This design was run with modified .lib files in place of the original ASAP7 PDK's. Gate delays, capacitances and power were changed (see the excerpt below), so these are not the results of the original ASAP7. The PDK's .lef, .gds and wire RC files are unchanged.

**src/rtl/color_fsm_pkg.sv**
```systemverilog
// rtl/color_fsm_pkg.sv - shared command encoding and sizing helpers for the colour sequencer
package color_fsm_pkg;

   typedef enum logic [1:0] {
      CMD_HOLD    = 2'd0,
      CMD_STEP    = 2'd1,
      CMD_AUTO    = 2'd2,
      CMD_RESTART = 2'd3
   } cmd_t;

   localparam int TRACE_WIDTH = 16;

   // State index width; a two-state machine still needs one bit.
   function automatic int state_w(input int n);
      return (n <= 2) ? 1 : $clog2(n);
   endfunction

endpackage

```
**src/rtl/color_dwell_timer.sv**
```systemverilog
// rtl/color_dwell_timer.sv - per-state dwell timer; expired while timer >= live dwell
module color_dwell_timer
#(
   parameter int DWELL_WIDTH = 8
) (
   input  logic                   clk,
   input  logic                   rst,
   input  logic                   clear,
   input  logic                   en,
   input  logic [DWELL_WIDTH-1:0] dwell,
   output logic                   expired
);

   logic [DWELL_WIDTH-1:0] timer_q;
   logic [DWELL_WIDTH-1:0] timer_d;

   // Compare against the live dwell so lowering it mid-state expires at once.
   assign expired = (timer_q >= dwell);

   always_comb begin
      timer_d = timer_q;
      if (clear) begin
         timer_d = '0;
      end else if (en) begin
         timer_d = expired ? '0 : timer_q + 1'b1;
      end
   end

   always_ff @(posedge clk or posedge rst) begin
      if (rst) begin
         timer_q <= '0;
      end else begin
         timer_q <= timer_d;
      end
   end

endmodule

```
**src/rtl/color_seq_fsm.sv**
```systemverilog
// rtl/color_seq_fsm.sv - N-state Moore colour sequencer with dwell timer and change strobe
// Optional transition counter on trans_count when COLOR_FSM_TRACE_EN is defined.
module color_seq_fsm
   import color_fsm_pkg::*;
#(
   parameter int NUM_STATES  = 4,
   parameter int OUT_WIDTH   = 2,
   parameter int DWELL_WIDTH = 8,
   parameter int INIT_STATE  = 1
) (
   input  logic                             clk,
   input  logic                             rst,
   input  logic [1:0]                       in,
   input  logic [DWELL_WIDTH-1:0]           dwell,
   output logic [OUT_WIDTH-1:0]             out,
   output logic [state_w(NUM_STATES)-1:0]   state_idx,
   output logic                             state_change
`ifdef COLOR_FSM_TRACE_EN
   ,
   output logic [TRACE_WIDTH-1:0]           trans_count
`endif
);

   localparam int SW = state_w(NUM_STATES);
   localparam logic [SW-1:0] ZERO_S = '0;
   localparam logic [SW-1:0] INIT_S = SW'(INIT_STATE);
   localparam logic [SW-1:0] PREV_S = SW'(NUM_STATES - 2);
   localparam logic [SW-1:0] LAST_S = SW'(NUM_STATES - 1);

   cmd_t          cmd;
   logic [SW-1:0] state_q;
   logic [SW-1:0] state_d;
   logic [SW-1:0] succ;
   logic          valid;
   logic          change_q;
   logic          expired;

   assign cmd = cmd_t'(in);

   color_dwell_timer #(
      .DWELL_WIDTH (DWELL_WIDTH)
   ) u_timer (
      .clk     (clk),
      .rst     (rst),
      .clear   ((cmd == CMD_STEP) || (cmd == CMD_RESTART)),
      .en      (cmd == CMD_AUTO),
      .dwell   (dwell),
      .expired (expired)
   );

   // Indices past LAST_S are soft errors and recover to INIT_S regardless of command.
   always_comb begin
      state_d = state_q;
      succ    = INIT_S;
      valid   = 1'b1;
      unique case (state_q) inside
         [ZERO_S:PREV_S]: succ = state_q + 1'b1;
         LAST_S:          succ = ZERO_S;
         default:         valid = 1'b0;
      endcase
      if (!valid) begin
         state_d = INIT_S;
      end else begin
         case (cmd)
            CMD_STEP:    state_d = succ;
            CMD_AUTO:    if (expired) state_d = succ;
            CMD_RESTART: state_d = INIT_S;
            default:     state_d = state_q;
         endcase
      end
   end

   always_comb begin
      out = OUT_WIDTH'(INIT_STATE + 1);
      unique case (state_q) inside
         [ZERO_S:LAST_S]: out = OUT_WIDTH'(32'(state_q) + 32'd1);
         default:         out = OUT_WIDTH'(INIT_STATE + 1);
      endcase
   end

   always_ff @(posedge clk or posedge rst) begin
      if (rst) begin
         state_q  <= INIT_S;
         change_q <= 1'b0;
      end else begin
         state_q  <= state_d;
         change_q <= (state_d != state_q);
      end
   end

   assign state_idx    = state_q;
   assign state_change = change_q;

`ifdef COLOR_FSM_TRACE_EN
   logic [TRACE_WIDTH-1:0] trans_q;

   // RESTART zeroes the count and its own transition is deliberately not counted.
   always_ff @(posedge clk or posedge rst) begin
      if (rst) begin
         trans_q <= '0;
      end else if (cmd == CMD_RESTART) begin
         trans_q <= '0;
      end else if ((state_d != state_q) && (trans_q != '1)) begin
         trans_q <= trans_q + 1'b1;
      end
   end

   assign trans_count = trans_q;
`endif

endmodule
```
**config.mk**
```make
export PLATFORM = asap7
export DESIGN_NAME = color_seq_fsm
export DESIGN_NICKNAME = d
export VERILOG_FILES = /design/src/rtl/color_fsm_pkg.sv /design/src/rtl/color_dwell_timer.sv /design/src/rtl/color_seq_fsm.sv
export SDC_FILE = /design/constraint.sdc
export NUM_CORES = 1
export LEC_CHECK = 0
export BUFFER_PORTS_ARGS = -buffer_cell BUFx2_ASAP7_75t_R
export CAP_MARGIN = 20
export CORE_MARGIN = 1
export CORE_UTILIZATION = 50
export CORNER = TC
export CTS_CLUSTER_DIAMETER = 40
export DETAILED_ROUTE_END_ITERATION = 6
export PLACE_DENSITY = 0.73
export SETUP_SLACK_MARGIN = 15.0
export SLEW_MARGIN = 15
export SYNTH_ARGS = -nofsm -noshare
export SYNTH_HDL_FRONTEND = slang
export SYNTH_SLANG_ARGS = --single-unit
export TC_NLDM_LIB_FILES = /design/modified/asap7sc7p5t_AO_RVT_TT_nldm_211120.lib /design/modified/asap7sc7p5t_INVBUF_RVT_TT_nldm_220122.lib /design/modified/asap7sc7p5t_OA_RVT_TT_nldm_211120.lib /design/modified/asap7sc7p5t_SIMPLE_RVT_TT_nldm_211120.lib /design/modified/asap7sc7p5t_SEQ_RVT_TT_nldm_220123.lib
```
**constraint.sdc**
```tcl
# times in ps, capacitances in fF
create_clock -name clk -period 515 [get_ports clk]
set_input_delay 103 -clock clk [delete_from_list [all_inputs] [get_ports clk]]
set_output_delay 103 -clock clk [all_outputs]
set_load 5 [all_outputs]
```
**asap7_excerpts/config.mk**
```make
# Some lines of asap7/config.mk
# The design's config.mk overrides what is set with ?=.
export DONT_USE_CELLS          = *x1p*_ASAP7* *xp*_ASAP7*
export DONT_USE_CELLS          += SDF* ICG*
export MIN_ROUTING_LAYER       ?= M2
export MIN_CLK_ROUTING_LAYER   ?= M4
export MAX_ROUTING_LAYER       ?= M7
```
**asap7_excerpts/tech.lef**
```lef
# Some lines of asap7/lef/asap7_tech_1x_201209.lef
LAYER M1
  TYPE ROUTING ;
  DIRECTION VERTICAL ;
  PITCH 0.036 ;
  WIDTH 0.018 ;
END M1
LAYER M2
  TYPE ROUTING ;
  DIRECTION HORIZONTAL ;
  WIDTH 0.018 ;
  PITCH 0.045 0.036 ;
END M2
LAYER M3
  TYPE ROUTING ;
  DIRECTION VERTICAL ;
  PITCH 0.036 ;
  WIDTH 0.018 ;
END M3
LAYER M4
  TYPE ROUTING ;
  DIRECTION HORIZONTAL ;
  PITCH 0.048 ;
  WIDTH 0.024 ;
END M4
LAYER M5
  TYPE ROUTING ;
  DIRECTION VERTICAL ;
  PITCH 0.048 ;
  WIDTH 0.024 ;
END M5
LAYER M6
  TYPE ROUTING ;
  DIRECTION HORIZONTAL ;
  PITCH 0.064 ;
  WIDTH 0.032 ;
END M6
LAYER M7
  TYPE ROUTING ;
  DIRECTION VERTICAL ;
  PITCH 0.064 ;
  WIDTH 0.032 ;
  TYPE ROUTING ;
  DIRECTION VERTICAL ;
END M7
# Some lines of asap7/lef/asap7sc7p5t_28_R_1x_220121a.lef
SITE asap7sc7p5t
  CLASS CORE ;
  SIZE 0.054 BY 0.270 ;
END asap7sc7p5t
```
**asap7_excerpts/setRC.tcl**
```tcl
# Some lines of asap7/setRC.tcl
# Resistance in kohm and capacitance in fF, per um of wire. Final timing uses extracted values instead.
set_layer_rc -layer M2 -resistance 4.62311E-02 -capacitance 1.84542E-01
set_layer_rc -layer M3 -resistance 3.63251E-02 -capacitance 1.53955E-01
set_layer_rc -layer M4 -resistance 2.03083E-02 -capacitance 1.89434E-01
set_layer_rc -layer M5 -resistance 1.93005E-02 -capacitance 1.71593E-01
set_layer_rc -layer M6 -resistance 1.18619E-02 -capacitance 1.76146E-01
set_layer_rc -layer M7 -resistance 1.25311E-02 -capacitance 1.47030E-01
set_wire_rc -signal -resistance 3.23151E-02 -capacitance 1.73323E-01
set_wire_rc -clock -resistance 5.13971E-02 -capacitance 1.44549E-01
```
**asap7_excerpts/modified/cells.lib**
```liberty
/* modified .lib (not the original values) */
/* Excerpt of the modified library that the flow read. Cells: for some kinds of gate, the type with
   the most instances after synthesis of the first run. Some cells of the worst setup path after
   layout of the first run are included. Some of that path's arcs have their delay table, with only
   the index points near the path's slews and loads. Of an arc's conditions, only those that set its
   delay on the path are kept. The other tables are samples, cut to their first index points. Units
   and nominal conditions, the same in each file, are given once. Other cells, attributes and tables
   are omitted. */
/* /design/modified/asap7sc7p5t_AO_RVT_TT_nldm_211120.lib (modified) */
library (asap7sc7p5t_AO_RVT_TT_nldm_211120) {
  delay_model : table_lookup;
  capacitive_load_unit (1,ff);
  leakage_power_unit : "1pW";
  time_unit : "1ps";
  voltage_unit : "1V";
  nom_voltage : 0.7;
  lu_table_template (delay_template_7x7_x1) {
    variable_1 : input_net_transition;
    variable_2 : total_output_net_capacitance;
  }
  cell (AO22x1_ASAP7_75t_R) {
    area : 0.13122;
    leakage_power () {
      value : 199.608;
    }
    pin (Y) {
      direction : output;
      function : "(A1 * A2) + (B1 * B2)";
      max_capacitance : 46.08;
      timing () {
        related_pin : "A1";
        timing_sense : positive_unate;
        timing_type : combinational;
        cell_rise (delay_template_7x7_x1) {
          index_1 ("5, 10");
          index_2 ("0.72, 1.44, 2.88");
          values ( \
            "36.5767, 42.8228, 53.7316", \
            "38.6372, 44.8788, 55.7875" \
          );
        }
      }
    }
    pin (A1) {
      direction : input;
      capacitance : 0.559929;
    }
    pin (A2) {
      direction : input;
      capacitance : 0.612864;
    }
    pin (B1) {
      direction : input;
      capacitance : 0.595398;
    }
    pin (B2) {
      direction : input;
      capacitance : 0.635163;
    }
  }
}
/* /design/modified/asap7sc7p5t_INVBUF_RVT_TT_nldm_220122.lib (modified) */
library (asap7sc7p5t_INVBUF_RVT_TT_nldm_211120) {
  lu_table_template (delay_template_7x7_x1) {
    variable_1 : input_net_transition;
    variable_2 : total_output_net_capacitance;
  }
  cell (BUFx2_ASAP7_75t_R) {
    area : 0.0729;
    leakage_power () {
      value : 152.797;
    }
    pin (Y) {
      direction : output;
      function : "A";
      max_capacitance : 92.16;
      timing () {
        related_pin : "A";
        timing_sense : positive_unate;
        timing_type : combinational;
        cell_rise (delay_template_7x7_x1) {
          index_1 ("5, 10");
          index_2 ("1.44, 2.88, 5.76");
          values ( \
            "31.3646, 37.5053, 48.5709", \
            "34.6569, 40.6686, 51.937" \
          );
        }
      }
    }
    pin (A) {
      direction : input;
      capacitance : 0.630449;
    }
  }
  cell (INVx1_ASAP7_75t_R) {
    area : 0.04374;
    leakage_power () {
      value : 93.6206;
    }
    pin (Y) {
      direction : output;
      function : "!A";
      max_capacitance : 46.08;
      timing () {
        related_pin : "A";
        timing_sense : negative_unate;
        timing_type : combinational;
        cell_rise (delay_template_7x7_x1) {
          index_1 ("5, 10");
          index_2 ("0.72, 1.44, 2.88");
          values ( \
            "11.4659, 16.3365, 25.8553", \
            "14.4409, 19.2824, 28.7394" \
          );
        }
      }
    }
    pin (A) {
      direction : input;
      capacitance : 0.750113;
    }
  }
}
/* /design/modified/asap7sc7p5t_OA_RVT_TT_nldm_211120.lib (modified) */
library (asap7sc7p5t_OA_RVT_TT_nldm_211120) {
  lu_table_template (delay_template_7x7_x1) {
    variable_1 : input_net_transition;
    variable_2 : total_output_net_capacitance;
  }
  power_lut_template (power_template_7x7_x1) {
    variable_1 : input_transition_time;
    variable_2 : total_output_net_capacitance;
  }
  cell (OA211x2_ASAP7_75t_R) {
    area : 0.11664;
    leakage_power () {
      value : 156.862;
    }
    pin (Y) {
      direction : output;
      function : "(A1 * B * C) + (A2 * B * C)";
      max_capacitance : 92.16;
      timing () {
        related_pin : "A2";
        timing_sense : positive_unate;
        timing_type : combinational;
        cell_fall (delay_template_7x7_x1) {
          index_1 ("40, 80, 160");
          index_2 ("1.44, 2.88");
          values ( \
            "81.9362, 89.4733", \
            "102.858, 110.781", \
            "132.219, 140.79" \
          );
        }
      }
      timing () {
        related_pin : "C";
        timing_sense : positive_unate;
        timing_type : combinational;
        when : "(A1 * A2 * B)";
        cell_fall (delay_template_7x7_x1) {
          index_1 ("40, 80");
          index_2 ("1.44, 2.88");
          values ( \
            "96.0638, 103.915", \
            "123.696, 131.675" \
          );
        }
      }
      internal_power () {
        related_pin : "C";
        when : "(!A1 * A2 * B)";
        rise_power (power_template_7x7_x1) {
          index_1 ("5, 10, 20");
          index_2 ("1.44, 2.88");
          values ( \
            "0.290097, 0.299626", \
            "0.287059, 0.296802", \
            "0.284895, 0.293891" \
          );
        }
      }
    }
    pin (A1) {
      direction : input;
      capacitance : 0.693091;
    }
    pin (A2) {
      direction : input;
      capacitance : 0.734009;
    }
    pin (B) {
      direction : input;
      capacitance : 0.559213;
    }
    pin (C) {
      direction : input;
      capacitance : 0.574325;
    }
  }
  cell (OA21x2_ASAP7_75t_R) {
    area : 0.10206;
    pin (Y) {
      direction : output;
      function : "(A1 * B) + (A2 * B)";
      max_capacitance : 92.16;
      timing () {
        related_pin : "A2";
        timing_sense : positive_unate;
        timing_type : combinational;
        cell_fall (delay_template_7x7_x1) {
          index_1 ("20, 40");
          index_2 ("2.88, 5.76, 11.52");
          values ( \
            "61.2323, 72.3115, 91.7952", \
            "72.8868, 84.0129, 103.383" \
          );
        }
      }
    }
    pin (A1) {
      direction : input;
      capacitance : 0.787651;
    }
    pin (A2) {
      direction : input;
      capacitance : 0.830545;
    }
    pin (B) {
      direction : input;
      capacitance : 0.813169;
    }
  }
  cell (OA22x2_ASAP7_75t_R) {
    area : 0.1458;
    pin (Y) {
      direction : output;
      function : "(A1 * B1) + (A1 * B2) + (A2 * B1) + (A2 * B2)";
      max_capacitance : 92.16;
      timing () {
        related_pin : "B1";
        timing_sense : positive_unate;
        timing_type : combinational;
        when : "(A1 * !A2 * !B2)";
        cell_fall (delay_template_7x7_x1) {
          index_1 ("20, 40");
          index_2 ("1.44, 2.88");
          values ( \
            "57.8863, 64.9852", \
            "67.5068, 74.6377" \
          );
        }
      }
    }
    pin (A1) {
      direction : input;
      capacitance : 0.777074;
    }
    pin (A2) {
      direction : input;
      capacitance : 0.831925;
    }
    pin (B1) {
      direction : input;
      capacitance : 0.710216;
    }
    pin (B2) {
      direction : input;
      capacitance : 0.787616;
    }
  }
}
/* /design/modified/asap7sc7p5t_SIMPLE_RVT_TT_nldm_211120.lib (modified) */
library (asap7sc7p5t_SIMPLE_RVT_TT_nldm_211120) {
  lu_table_template (delay_template_7x7_x1) {
    variable_1 : input_net_transition;
    variable_2 : total_output_net_capacitance;
  }
  power_lut_template (power_template_7x7_x1) {
    variable_1 : input_transition_time;
    variable_2 : total_output_net_capacitance;
  }
  cell (AND2x2_ASAP7_75t_R) {
    area : 0.08748;
    leakage_power () {
      value : 145.292;
    }
    pin (Y) {
      direction : output;
      function : "(A * B)";
      max_capacitance : 92.16;
      timing () {
        related_pin : "A";
        timing_sense : positive_unate;
        timing_type : combinational;
        cell_rise (delay_template_7x7_x1) {
          index_1 ("5, 10, 20");
          index_2 ("1.44, 2.88");
          values ( \
            "37.281, 44.1556", \
            "39.6049, 46.4588", \
            "44.034, 50.8761" \
          );
        }
      }
    }
    pin (A) {
      direction : input;
      capacitance : 0.560658;
    }
    pin (B) {
      direction : input;
      capacitance : 0.610534;
    }
  }
  cell (MAJx2_ASAP7_75t_R) {
    area : 0.13122;
    leakage_power () {
      value : 336.256;
    }
    pin (Y) {
      direction : output;
      function : "(A * B) + (A * C) + (B * C)";
      max_capacitance : 92.16;
    }
    pin (A) {
      direction : input;
      capacitance : 0.854594;
    }
    pin (B) {
      direction : input;
      capacitance : 1.61263;
    }
    pin (C) {
      direction : input;
      capacitance : 1.37138;
    }
  }
  cell (MAJx3_ASAP7_75t_R) {
    area : 0.1458;
    pin (Y) {
      direction : output;
      function : "(A * B) + (A * C) + (B * C)";
      max_capacitance : 92.16;
      timing () {
        related_pin : "C";
        timing_sense : positive_unate;
        timing_type : combinational;
        when : "(!A * B)";
        cell_fall (delay_template_7x7_x1) {
          index_1 ("10, 20, 40");
          index_2 ("5.76, 11.52, 23.04");
          values ( \
            "49.4273, 58.9959, 75.7893", \
            "52.9877, 62.5807, 79.3901", \
            "59.5357, 69.1372, 85.9367" \
          );
        }
      }
    }
    pin (A) {
      direction : input;
      capacitance : 0.853736;
    }
    pin (B) {
      direction : input;
      capacitance : 1.61421;
    }
    pin (C) {
      direction : input;
      capacitance : 1.3707;
    }
  }
  cell (NAND2x1_ASAP7_75t_R) {
    area : 0.08748;
    leakage_power () {
      value : 169.698;
    }
    pin (Y) {
      direction : output;
      function : "(!A) + (!B)";
      max_capacitance : 46.08;
      timing () {
        related_pin : "A";
        timing_sense : negative_unate;
        timing_type : combinational;
        cell_rise (delay_template_7x7_x1) {
          index_1 ("5, 10");
          index_2 ("0.72, 1.44");
          values ( \
            "17.5373, 22.5468", \
            "20.4363, 25.6103" \
          );
        }
      }
    }
    pin (A) {
      direction : input;
      capacitance : 1.01989;
    }
    pin (B) {
      direction : input;
      capacitance : 1.02004;
    }
  }
  cell (NOR2x1_ASAP7_75t_R) {
    area : 0.08748;
    leakage_power () {
      value : 164.126;
    }
    pin (Y) {
      direction : output;
      function : "(!A * !B)";
      max_capacitance : 46.08;
      timing () {
        related_pin : "A";
        timing_sense : negative_unate;
        timing_type : combinational;
        cell_rise (delay_template_7x7_x1) {
          index_1 ("5, 10, 20");
          index_2 ("0.72, 1.44");
          values ( \
            "11.2054, 14.5927", \
            "13.0207, 16.4348", \
            "15.903, 19.702" \
          );
        }
      }
    }
    pin (A) {
      direction : input;
      capacitance : 1.14155;
    }
    pin (B) {
      direction : input;
      capacitance : 1.15959;
    }
  }
  cell (OR3x1_ASAP7_75t_R) {
    area : 0.08748;
    leakage_power () {
      value : 95.8229;
    }
    pin (Y) {
      direction : output;
      function : "(A) + (B) + (C)";
      max_capacitance : 46.08;
      timing () {
        related_pin : "A";
        timing_sense : positive_unate;
        timing_type : combinational;
        cell_rise (delay_template_7x7_x1) {
          index_1 ("5, 10, 20");
          index_2 ("0.72, 1.44, 2.88");
          values ( \
            "14.3691, 17.6742, 23.9552", \
            "16.1788, 19.4777, 25.7686", \
            "19.2838, 22.5907, 28.8885" \
          );
        }
      }
    }
    pin (A) {
      direction : input;
      capacitance : 0.579679;
    }
    pin (B) {
      direction : input;
      capacitance : 0.542001;
    }
    pin (C) {
      direction : input;
      capacitance : 0.542281;
    }
  }
  cell (TIEHIx1_ASAP7_75t_R) {
    area : 0.04374;
    leakage_power () {
      value : 0.929443;
    }
    pin (H) {
      direction : output;
      function : "1";
    }
  }
  cell (XNOR2x2_ASAP7_75t_R) {
    area : 0.16038;
    leakage_power () {
      value : 267.287;
    }
    pin (Y) {
      direction : output;
      function : "(A * B) + (!A * !B)";
      max_capacitance : 92.16;
      timing () {
        related_pin : "A";
        timing_sense : positive_unate;
        timing_type : combinational;
        when : "B";
        cell_rise (delay_template_7x7_x1) {
          index_1 ("5, 10");
          index_2 ("1.44, 2.88");
          values ( \
            "40.4428, 47.2681", \
            "42.5752, 49.3996" \
          );
        }
      }
      internal_power () {
        related_pin : "B";
        when : "!A";
        rise_power (power_template_7x7_x1) {
          index_1 ("5, 10");
          index_2 ("1.44, 2.88");
          values ( \
            "0.470103, 0.477628", \
            "0.466303, 0.473515" \
          );
        }
      }
    }
    pin (A) {
      direction : input;
      capacitance : 1.34226;
    }
    pin (B) {
      direction : input;
      capacitance : 1.29768;
    }
  }
}
/* /design/modified/asap7sc7p5t_SEQ_RVT_TT_nldm_220123.lib (modified) */
library (asap7sc7p5t_SEQ_RVT_TT_nldm_220123) {
  lu_table_template (delay_template_7x7) {
    variable_1 : input_net_transition;
    variable_2 : total_output_net_capacitance;
  }
  power_lut_template (passive_power_template_7x1) {
    variable_1 : input_transition_time;
  }
  cell (DFFASRHQNx1_ASAP7_75t_R) {
    area : 0.37908;
    leakage_power () {
      value : 314.525;
    }
    pin (QN) {
      direction : output;
      function : "IQN";
      max_capacitance : 46.08;
      timing () {
        related_pin : "CLK";
        timing_sense : non_unate;
        timing_type : rising_edge;
        cell_fall (delay_template_7x7) {
          index_1 ("20, 40, 80");
          index_2 ("2.88, 5.76, 11.52");
          values ( \
            "76.6446, 90.882, 113.801", \
            "82.6523, 96.894, 119.829", \
            "91.3664, 105.612, 128.55" \
          );
        }
      }
    }
    pin (CLK) {
      direction : input;
      capacitance : 0.573995;
      internal_power () {
        when : "(!D * !RESETN * !SETN * !QN)";
        rise_power (passive_power_template_7x1) {
          index_1 ("5, 10, 20");
          values ( \
            "0.336438, 0.332776, 0.326627" \
          );
        }
      }
    }
    pin (D) {
      direction : input;
      capacitance : 0.696482;
    }
    pin (RESETN) {
      direction : input;
      capacitance : 0.91734;
    }
    pin (SETN) {
      direction : input;
      capacitance : 1.33852;
    }
    ff (IQN,IQNN) {
      clear : "!SETN";
      clocked_on : "CLK";
      next_state : "!D";
      preset : "!RESETN";
    }
  }
}
```
(results with the modified .lib)
# [Yosys cells after proc, flatten, opt, wreduce, memory -nomap -nowiden]
# Index checks and enable logic that the tools add are counted.
[word_totals] regBits=11 output_inout_bits=5 elab_cells=29
[op_classes] n_addsub=3 n_lt_le_gt_ge=4 eq_ne=5 n_mux=9 n_reduce_logical=5
[op_table] op="$mux 8" count=3
[op_table] op="$add 8x1->8 const B" count=1
[op_table] op="$ge 8x8->1" count=1
[op_table] op="$eq 2x2->1 const B" count=3
[op_table] op="$mux 2" count=3
[op_table] op="$pmux 2 s3" count=1
[op_table] op="$add 2x1->2 const B" count=2
[op_table] op="$le 2x2->1 const B" count=2
[op_table] op="$pmux 2 s2" count=1
[op_table] op="$eq 2x1->1 const B" count=1
[op_table] op="$ge 2x1->1 const B" count=1
[op_table] op="$logic_and 1x1->1" count=2
[op_table] op="$ne 2x2->1" count=1
[op_table] op="$reduce_bool 2->1" count=1
[op_table] op="$reduce_or 2->1" count=1
[op_table] op="$logic_or 1x1->1" count=1
[op_table] op="$mux 1" count=1

# [Depth between registers and ports, before layout]
# Gate-level depths: netlist of the first run.
[logic_depth] ltp_word=7 depth_mapped=6 depth_no_buf=5

# [Modules after synthesis]
# Synthesis of the first run repeated with hierarchy kept, for this count alone.
[hier_totals] hier_cells=79 hier_area_um2=11.241
[by_module_without_submodules] module="color_dwell_timer" instances=1 cells_per_inst=52 area_per_inst_um2=7.873
[by_module_without_submodules] module="color_seq_fsm" instances=1 cells_per_inst=27 area_per_inst_um2=3.368

# [Worst setup path before layout of the first run]
# OpenSTA, ideal clock, no wires.
[synth_path] path_kind="in2reg" from="input dwell[0]" to="register u_timer.timer_q[4]" t_arrival_ps=439.9 required_ps=504.8 slack_ps=65.0 stages=5 cell_sequence="OA211x2 -> OA22x2 -> MAJx3 -> OA21x2 -> OA211x2"
[synth_via] elab_chain_cells=4
[synth_rtl] item="start: declaration" line="color_seq_fsm.sv:14" source="input logic [DWELL_WIDTH-1:0] dwell,"
[synth_rtl] item="$ge 8x8->1" line="color_dwell_timer.sv:18" source="assign expired = (timer_q >= dwell);"
[synth_rtl] item="$mux 8" line="color_dwell_timer.sv:25" source="timer_d = expired ? '0 : timer_q + 1'b1;"
[synth_rtl] item="$mux 8" line="color_dwell_timer.sv:24" source="end else if (en) begin"
[synth_rtl] item="$mux 8" line="color_dwell_timer.sv:22" source="if (clear) begin"
[synth_rtl] item="end signal: assignment" line="color_dwell_timer.sv:33" source="timer_q <= timer_d;"
[synth_rtl] item="end: declaration" line="color_dwell_timer.sv:14" source="logic [DWELL_WIDTH-1:0] timer_q;"
# No other way between the ends. The select of a mux whose other input is x is not followed.
# A chain may end at the register's enable or synchronous reset.

# [Worst setup path in the final report of the first run]
[layout_path] from="register u_timer.timer_q[0]" to="register u_timer.timer_q[4]"
[layout_via] elab_chain_cells=4 word_cells_on_any_way=5 cone_classes="add/sub (1); order compare (1); mux (3)"
[layout_rtl] item="$add 8x1->8 / $ge 8x8->1 (equally long branches)" line="color_dwell_timer.sv:25, color_dwell_timer.sv:18"
[layout_rtl] item="$mux 8 *" line="color_dwell_timer.sv:25"
[layout_rtl] item="$mux 8 *" line="color_dwell_timer.sv:24"
[layout_rtl] item="$mux 8 *" line="color_dwell_timer.sv:22"
# Every way passes the cells marked *; elsewhere a longest branch is shown, timed or not. The select of a mux whose other input is x is not followed.

# [The excerpt's cells in the synthesized netlist of the first run]
[synth_cells_by_type] cell_type="DFFASRHQNx1" count=11 total_area_um2=4.170
[synth_cells_by_type] cell_type="INVx1" count=9 total_area_um2=0.394
[synth_cells_by_type] cell_type="OA211x2" count=8 total_area_um2=0.933
[synth_cells_by_type] cell_type="OA21x2" count=4 total_area_um2=0.408
[synth_cells_by_type] cell_type="OR3x1" count=4 total_area_um2=0.350
[synth_cells_by_type] cell_type="XNOR2x2" count=3 total_area_um2=0.481
[synth_cells_by_type] cell_type="AND2x2" count=3 total_area_um2=0.262
[synth_cells_by_type] cell_type="NOR2x1" count=3 total_area_um2=0.262
[synth_cells_by_type] cell_type="BUFx2" count=3 total_area_um2=0.219
[synth_cells_by_type] cell_type="OA22x2" count=2 total_area_um2=0.292
[synth_cells_by_type] cell_type="AO22x1" count=2 total_area_um2=0.262
[synth_cells_by_type] cell_type="MAJx2" count=2 total_area_um2=0.262
[synth_cells_by_type] cell_type="MAJx3" count=1 total_area_um2=0.146
[synth_cells_by_type] cell_type="NAND2x1" count=1 total_area_um2=0.087
[synth_cells_by_type] cell_type="TIEHIx1" count=1 total_area_um2=0.044
[synth_cells_by_type] cell_type="other types (16)" count=25 total_area_um2=3.106
[synth_cells_by_type] cell_type="total" count=82 total_area_um2=11.679

# [Cell delays on the worst setup path of the routed design of the first run]
# Loads are pin plus wire capacitance. Wire resistance can move a delay away from a plain table lookup.
[layout_launch] path_kind="reg2reg" launch_clk_at_ps=81.9
[layout_arcs] cell_type="DFFASRHQNx1" arc="CLK -> QN" edges="rise -> fall" input_wire_delay_ps=0.0 input_slew_ps=44.8 fanout=5 load_cap_fF=3.40 arc_delay_ps=86.1
[layout_arcs] cell_type="OA211x2" arc="C -> Y" edges="fall -> fall" input_wire_delay_ps=0.4 input_slew_ps=45.1 fanout=1 load_cap_fF=0.78 arc_delay_ps=96.0
[layout_arcs] cell_type="OA22x2" arc="B1 -> Y" edges="fall -> fall" input_wire_delay_ps=0.1 input_slew_ps=25.6 fanout=1 load_cap_fF=1.50 arc_delay_ps=60.8
[layout_arcs] cell_type="MAJx3" arc="C -> Y" edges="fall -> fall" input_wire_delay_ps=0.2 input_slew_ps=24.4 fanout=6 load_cap_fF=6.65 arc_delay_ps=55.4
[layout_arcs] cell_type="OA21x2" arc="A2 -> Y" edges="fall -> fall" input_wire_delay_ps=1.0 input_slew_ps=32.8 fanout=8 load_cap_fF=7.00 arc_delay_ps=83.5
[layout_arcs] cell_type="OA211x2" arc="A2 -> Y" edges="fall -> fall" input_wire_delay_ps=1.2 input_slew_ps=61.4 fanout=1 load_cap_fF=0.91 arc_delay_ps=90.3
[layout_capture] t_arrival_ps=556.9 required_ps=590.7 slack_ps=33.7

(results with the modified .lib)
==> results.cfg, run 1 <==
[final_layout]
filler_cell_count = 131
multi_input_area_um2 = 6.590
area_growth_pct = 22.84
regArea_um2 = 4.170
diodes = 0
nets = 123
postLayoutCoreUtil_pct = 65.04
drive_gt1_share_pct = 48.18

[sta]
slew_violations = 0
period_needed_ps = 481.3
finalHoldViolCount = 0
fmaxAchievable_ghz = 2.078
worst_pin_slew_ps = 198.5
relSlewSlack_pct = 37.96
rsz0062_at_grt = no
setup_viol = 0
finalSetupTns_ps = 0
skew_ps = 6.506
finalCritPeriodShare_pct = 93.45

[critical_path]
cpMaxStageDelayCell = OA211x2
cp_top_family = compound AO/OA/AOI/OAI gates
crit_buf_inv = 0
crit_type = reg2reg
endpoint_kind = register
max_stage_delay_ps = 96
cp_data_arrival_time_ps = 557
critPathMaxFanout = 8
crit_path_cell_trace = OA211x2 > OA22x2 > MAJx3 > OA21x2 > OA211x2
crit_top_cell = OA211x2
required_ps = 591
start_kind = register

[outcome]
status = completed

[clock_tree]
ctsHoldBuffers = 0
clk_latency_ps = 82
ctsResizeCount = 0
cts_htree_levels = 1
cts_setup_buffers = 0
root_buffer = BUFx2
cts_buffer_depth = 2
cts_buffers = 3
cts_tree = done
cts_num_sinks = 11
clkTransAtPathRegs_ps = 45

[flow_run]
max_cap_viol_count = 0

[drt]
wire_per_inst_um = 1.528
drt_iter0_markers = 10
drt-vias-per-instance = 6.354
ant_nets = 0
via_count = 915
routed_wl_um = 220
drc = 0
first_pass_iters = 2

[global_routing]
grt-ovfl-total = 0
grt_max_degree = 12
grt_pass1_wl_um = 368
grt_pass1_vias = 836
grtUsageTotal_pct = 6.498

[floorplanning]
die_h_um = 6.832
die-area_um2 = 46.68
die_w_um = 6.832
fp-row-count = 17
start_util_pct = 52.94
core_um2 = 22.06
ios = 17

[yosys]
yosys_register_bits = 11
avgSynthCellArea_um2 = 0.1424
yosys.area.top_type_share_pct = 35.71
yosys_warnings = 1
synth.cell_area_um2 = 11.68
yosys.area.top_type = DFFASRHQNx1
postSynthCellCount = 82
synth_area_leaders = DFFASRHQNx1, OA211x2, XNOR2x2
synth_cell_types = 31
yosysSeqAreaShare_pct = 35.71

[pwr]
p_per_area_nw_per_um2 = 6573
p_leak_uw = 0.01160
vdd_drop_max_v = 0.003860

[placement]
place_congestion = 0.4941
place_hpwl_um = 173.4
io_buffers = 16

[hold_path]
hold_class = in2async
[metrics by stage]
step	std cells	power, µW	hold slack (ps)	setup slack [ps]	instance area [µm²]
5_1_grt	144	97.02	81.86	25.60	14.35
6_report	144	94.31	80.29	33.71	14.35
4_1_cts	144	94.89	79.46	34.76	14.35
2_1_floorplan	92	63.64	111.7	64.97	12.12
3_3_place_gp	140	73.69	116.0	16.79	14.06
3_5_place_dp	140	73.99	117.6	14.81	14.06
[registers in the layout (all words and copies together) (netlist names)]
signal,cells
state_idx,2
state_change,1
u_timer.timer_q,8
[synthesized netlist by cell type, drive strengths merged]
library cell / instances
AND2: 3
AND3: 3
AO21: 2
AO22: 2
AO221: 1
AO32: 1
AOI211: 1
BUF: 5
DFFASRHQN: 11
INV: 9
MAJ: 3
NAND2: 1
NOR2: 3
NOR3: 2
OA21: 4
OA211: 8
OA22: 2
OAI21: 3
OAI22: 1
OR2: 2
OR3: 4
OR4: 2
OR5: 2
TIEHI: 1
XNOR2: 3
XOR2: 3
[layout by cell type (no fill, tap or decap), types with 3 or more instances in the layout]
cell	synthesis	layout
XOR2x2	3	3
AND2x2	3	3
INVx1	9	9
OR3x1	4	4
OAI21x1	3	3
BUFx3	0	3
OA21x2	4	4
XNOR2x2	3	3
BUFx2	3	20
DFFASRHQNx1	11	11
NOR2x1	3	3
OA211x2	8	8
TIEHIx1	1	11
[metal layers]
metal	vias to the layer above	wire, µm	GRT usage (%)
M1	340	-	-
M7	-	0	0
M6	0	0	0
M3	60	113	13.86
M4	6	24	2.479
M5	0	4	1.854
M2	509	79	13.37
[power breakdown]
group          total (µW)  switching, µW  leakage, µW  internal [µW]
Clock                21.3           9.79     0.000306           11.5
Sequential           30.9           5.07      0.00185           25.8
Combinational        42.1           20.8      0.00944           21.3
Total                94.3           35.7       0.0116           58.6
[worst paths after layout]
kind	startpoint	to	slack, ps	cells after the start
max	u_timer.timer_q[0]	u_timer.timer_q[4]	34	5
min	rst	u_timer.timer_q[3]	80	2
max reg2reg	u_timer.timer_q[0]	u_timer.timer_q[4]	34	5
min reg2reg	u_timer.timer_q[7]	u_timer.timer_q[7]	115	2
max in group asynchronous	rst	state_idx[0]	350	2
min in group clk	u_timer.timer_q[7]	u_timer.timer_q[7]	115	2
[cells by family after synthesis]
group	share of synthesized area (%)
xor gates and xnor gates	8.240
adders and majority gates	3.496
and+or+nand+nor	18.85
other	0.3745
DFF	35.71
buffers and inverters	7.491
AOI/OAI and AO/OA	25.84
[area by class of cell]
type | count | share of cell area (%)
flip-flops and latches | 11 | 29.07
multi-input cells | 56 | 45.94
tie cells | 11 | 3.354
inverters | 9 | 2.744
repair buffers | 19 | 9.959
clock buffers | 4 | 2.033
well taps | 34 | 6.911
Note: power is estimated with default switching activity, not from simulation.
==> inputs of run 2 (changes only) <==
- CELL_PAD_IN_SITES_DETAIL_PLACEMENT: unset -> 0
- CELL_PAD_IN_SITES_GLOBAL_PLACEMENT: unset -> 2
- CORE_UTILIZATION: 50 -> 36
- PLACE_DENSITY: 0.73 -> 0.78
(results with the modified .lib)
==> run 2 against run 1 <==
Net effect:
- sequential share of layout area down 0.35 points
- cell area up 1.2%
- non-clock buffer count unchanged
- worst setup slack better by 5.5 ps
- sequential power about the same
- sequential cell count unchanged
- clock skew down 0.21 ps
- wire length down 0.45%
==> results.cfg, run 2 (synthesis gave the netlist of run 1 again) <==
[floorplanning]
start_util_pct = 38.51
die-area_um2 = 59.21
ios = 17
die_w_um = 7.695
fp-row-count = 20
die_h_um = 7.695
core_um2 = 30.33

[sta]
finalSetupTns_ps = 0
relSlewSlack_pct = 37.27
slew_violations = 0
fmaxAchievable_ghz = 2.102
worst_pin_slew_ps = 200.7
finalHoldViolCount = 0
period_needed_ps = 475.8
finalCritPeriodShare_pct = 92.39
setup_viol = 0
skew_ps = 6.297
layout_setup_ws_ps = 39.17
rsz0062_at_grt = no
hold_slack_ps = 79.91

[clock_tree]
ctsResizeCount = 0
clkTransAtPathRegs_ps = 44
ctsHoldBuffers = 0
cts_num_sinks = 11
cts_tree = done
cts_buffer_depth = 2
root_buffer = BUFx2
cts_buffers = 3
cts_setup_buffers = 0
cts_htree_levels = 1
clk_latency_ps = 82

[critical_path]
critPathMaxFanout = 8
cp_data_arrival_time_ps = 554
endpoint_kind = register
required_ps = 593
reg2reg_depth = 5
crit_type = reg2reg
start_kind = register

[drt]
drc = 0
drt-vias-per-instance = 5.747
via_count = 862
wire_per_inst_um = 1.460
ant_nets = 0
routed_wl_um = 219
drt_iter0_markers = 23
first_pass_iters = 2

[final_layout]
regMostFlops = u_timer.timer_q
drive_gt1_share_pct = 48.18
final_area_um2 = 14.52
postLayoutCoreUtil_pct = 47.88
area_growth_pct = 24.34
final_common_cell = BUFx2
nets = 123
final_cell_mix = BUFx2, DFFASRHQNx1, TIEHIx1
filler_cell_count = 173
diodes = 0
largest_reg_flops = 8

[global_routing]
grt_pass1_wl_um = 361
grt-ovfl-total = 0
grt_max_degree = 12
grtUsageTotal_pct = 4.934
grt_pass1_vias = 873

[flow_run]
max_cap_viol_count = 0

[placement]
place_hpwl_um = 169.1
place_ws_ps = 16.30
placed_area_um2 = 14.23
io_buffers = 16
place_congestion = 0.4751

[pwr]
vdd_drop_max_v = 0.002901
p_per_area_nw_per_um2 = 6498
p_leak_uw = 0.01160

[outcome]
status = completed

[hold_path]
hold_class = in2async
run 2: cell counts in the layout (fill, tap and decap cells not counted):
Identical to the previous run, type by type.
run 2: where the power goes:
part	internal, µW	switching (µW)	total [µW]	leakage, µW
clock network	11.5	9.79	21.3	0.000306
registers	25.8	5.01	30.9	0.00185
logic	21.3	20.9	42.2	0.00944
total	58.6	35.7	94.4	0.0116
run 2: metal layers:
layer | share of wire [%] | vias to the layer above | track usage (%) | wire length [µm]
M3 | 45 | 34 | 9.159 | 98
M1 | - | 340 | - | -
M7 | 0 | - | 0 | 0
M2 | 42 | 475 | 10.49 | 92
M5 | 5.5 | 0 | 2.814 | 12
M6 | 0 | 0 | 0 | 0
M4 | 6.4 | 13 | 1.837 | 14
run 2: cell type report:
class | count | area (µm²) | area share, %
inverters | 9 | 0.3937 | 2.711
tie cells | 11 | 0.4811 | 3.313
repair buffers | 19 | 1.429 | 9.839
multi-input cells | 56 | 6.590 | 45.38
well taps | 40 | 1.166 | 8.032
clock buffers | 4 | 0.2916 | 2.008
flip-flops and latches | 11 | 4.170 | 28.71
run 2: worst paths after layout:
kind,start,endpoint,slack [ps]
max,u_timer.timer_q[0],u_timer.timer_q[6],39
min,rst,u_timer.timer_q[7],80
max reg2reg,u_timer.timer_q[0],u_timer.timer_q[6],39
min reg2reg,u_timer.timer_q[7],u_timer.timer_q[7],117
max in group asynchronous,rst,state_idx[0],348
min in group clk,u_timer.timer_q[7],u_timer.timer_q[7],117
run 2: critical path, cell delays in order, from the launching register on:
cell and delay [ps]:
DFFASRHQNx1 86, OA211x2 97, OA22x2 60, MAJx3 55
OA21x2 83, OA211x2 89
run 2: through the flow:
stage	std cells	power, µW
2_1_floorplan	92	63.64
3_3_place_gp	146	74.14
3_5_place_dp	146	74.00
4_1_cts	150	95.28
5_1_grt	150	97.74
6_report	150	94.36
==> inputs of run 3 (changes only) <==
- CORE_UTILIZATION: 36 -> 32
- PLACE_DENSITY: 0.78 -> 0.74
- clock period: 515 -> 433 ps (I/O delays scaled with it)
(results with the modified .lib)
==> run 3 against run 2 <==
Net effect:
- via count rose by 7.9%
- die area up 9.2%
- largest power group unchanged
- final cell count rose by 12%
- cell area is 9.9% higher
==> results.cfg, run 3 (synthesis gave the netlist of run 1 again) <==
[outcome]
status = completed

[sta]
worst_pin_slew_ps = 193.4
slew_violations = 0
skew_ps = 6.690
finalCritPeriodShare_pct = 99.66
finalHoldViolCount = 0
period_needed_ps = 431.5
relSlewSlack_pct = 39.57
layout_setup_ws_ps = 1.456
setup_viol = 0
rsz0062_at_grt = yes
hold_slack_ps = 61.00
fmaxAchievable_ghz = 2.317

[clock_tree]
ctsHoldBuffers = 0
root_buffer = BUFx2
cts_buffers = 3
clk_latency_ps = 82
clkTransAtPathRegs_ps = 44
cts_tree = done
cts_htree_levels = 1
cts_num_sinks = 11
cts_buffer_depth = 2

[critical_path]
crit_type = reg2reg
r2r_slack_ps = 1
start_kind = register
critPathMaxFanout = 6
cp_data_arrival_time_ps = 507
r2r_start = u_timer.timer_q[6]
worst_r2r_endpoint = u_timer.timer_q[1]
reg2reg_depth = 5
endpoint_kind = register
required_ps = 509

[global_routing]
grt_pass1_wl_um = 376
use_m4_pct = 1.070
m3_usage_pct = 8.847
grt-ovfl-total = 0
grt_pass1_vias = 890
grt_use_m2_pct = 9.823
grtUsageTotal_pct = 4.641
grt_max_degree = 12
grt.busiest_layer = M2

[drt]
wire_per_inst_um = 1.363
ant_nets = 0
routed_wl_um = 229
drt-vias-per-instance = 5.536
drt_iter0_markers = 20
first_pass_iters = 2
via_count = 930
drc = 0

[final_layout]
nets = 137
diodes = 0
final_cell_mix = BUFx2, BUFx3, DFFASRHQNx1, TIEHIx1, INVx1
regMostFlops = u_timer.timer_q
final_common_cell = BUFx2
drive_gt1_share_pct = 54.03
area_growth_pct = 36.70
filler_cell_count = 202
final_area_um2 = 15.97
largest_reg_flops = 8

[floorplanning]
fp-row-count = 22
die_h_um = 8.041
die-area_um2 = 64.66
die_w_um = 8.041
core_um2 = 35.60
start_util_pct = 32.80
ios = 17

[hold_path]
hold_class = in2async

[flow_run]
max_cap_viol_count = 0

[placement]
place_congestion = 0.4706
place_ws_ps = -42.60
io_buffers = 16
placed_area_um2 = 15.31
place_hpwl_um = 183.5

[pwr]
p_leak_uw = 0.01422
vdd_drop_max_v = 0.001425
p_per_area_nw_per_um2 = 7403
## run 3: what timing repair did
action / 4_1_cts / 5_1_grt
gates resized for setup: 1 / 0
endpoints found under the setup margin: 8 / 10
pin swaps: 4 / 4
cloned: 0 / 0
setup buffers: 1 / 2
## run 3: metal layers
| metal | vias to the layer above | wire length (µm) |
|---|---|---|
| M1 | 368 | - |
| M5 | 0 | 15 |
| M4 | 12 | 11 |
| M2 | 514 | 91 |
| M6 | 0 | 0 |
| M3 | 36 | 111 |
| M7 | - | 0 |
## run 3: worst max-delay path by stage
stage                  startpoint                  to
3_5_place_dp             dwell[7]  u_timer.timer_q[4]
3_3_place_gp             dwell[7]  u_timer.timer_q[4]
6_report       u_timer.timer_q[6]  u_timer.timer_q[1]
4_1_cts        u_timer.timer_q[0]  u_timer.timer_q[4]
2_1_floorplan  u_timer.timer_q[0]  u_timer.timer_q[4]
5_1_grt        u_timer.timer_q[0]  u_timer.timer_q[6]
## run 3: where the power goes
| group | switching (µW) | leakage [µW] | internal, µW |
|---|---|---|---|
| Clock | 11.5 | 0.000306 | 13.7 |
| Sequential | 5.26 | 0.00185 | 30.7 |
| Combinational | 26.6 | 0.0121 | 30.4 |
| Total | 43.4 | 0.0142 | 74.8 |
## run 3: final cells by class
| cell class | count | area, µm² | area share (%) |
|---|---|---|---|
| clock buffer | 4 | 0.2916 | 1.826 |
| inverter | 9 | 0.3937 | 2.466 |
| multi-input combinational | 56 | 6.692 | 41.92 |
| sequential | 11 | 4.170 | 26.12 |
| tap | 44 | 1.283 | 8.037 |
| tie | 11 | 0.4811 | 3.014 |
| timing repair buffer | 33 | 2.654 | 16.62 |
## run 3: through the flow
stage	TNS (ps)	utilization (%)	power, µW	std cells
global route	-20.88	44.84	122.3	168
finish	0	44.84	118.2	168
detailed placement	-329.9	43.00	91.30	161
global placement	-322.5	43.00	91.24	161
CTS	-2.292	44.35	116.5	166
floorplan	-4.129	-	75.68	92
## run 3: worst max-delay path, cell delays in order, from the launching register on
cell         delay (ps)
DFFASRHQNx1          81
XNOR2x2              76
OR4x1                46
AND3x4               64
OA211x2              87
AO221x2              69
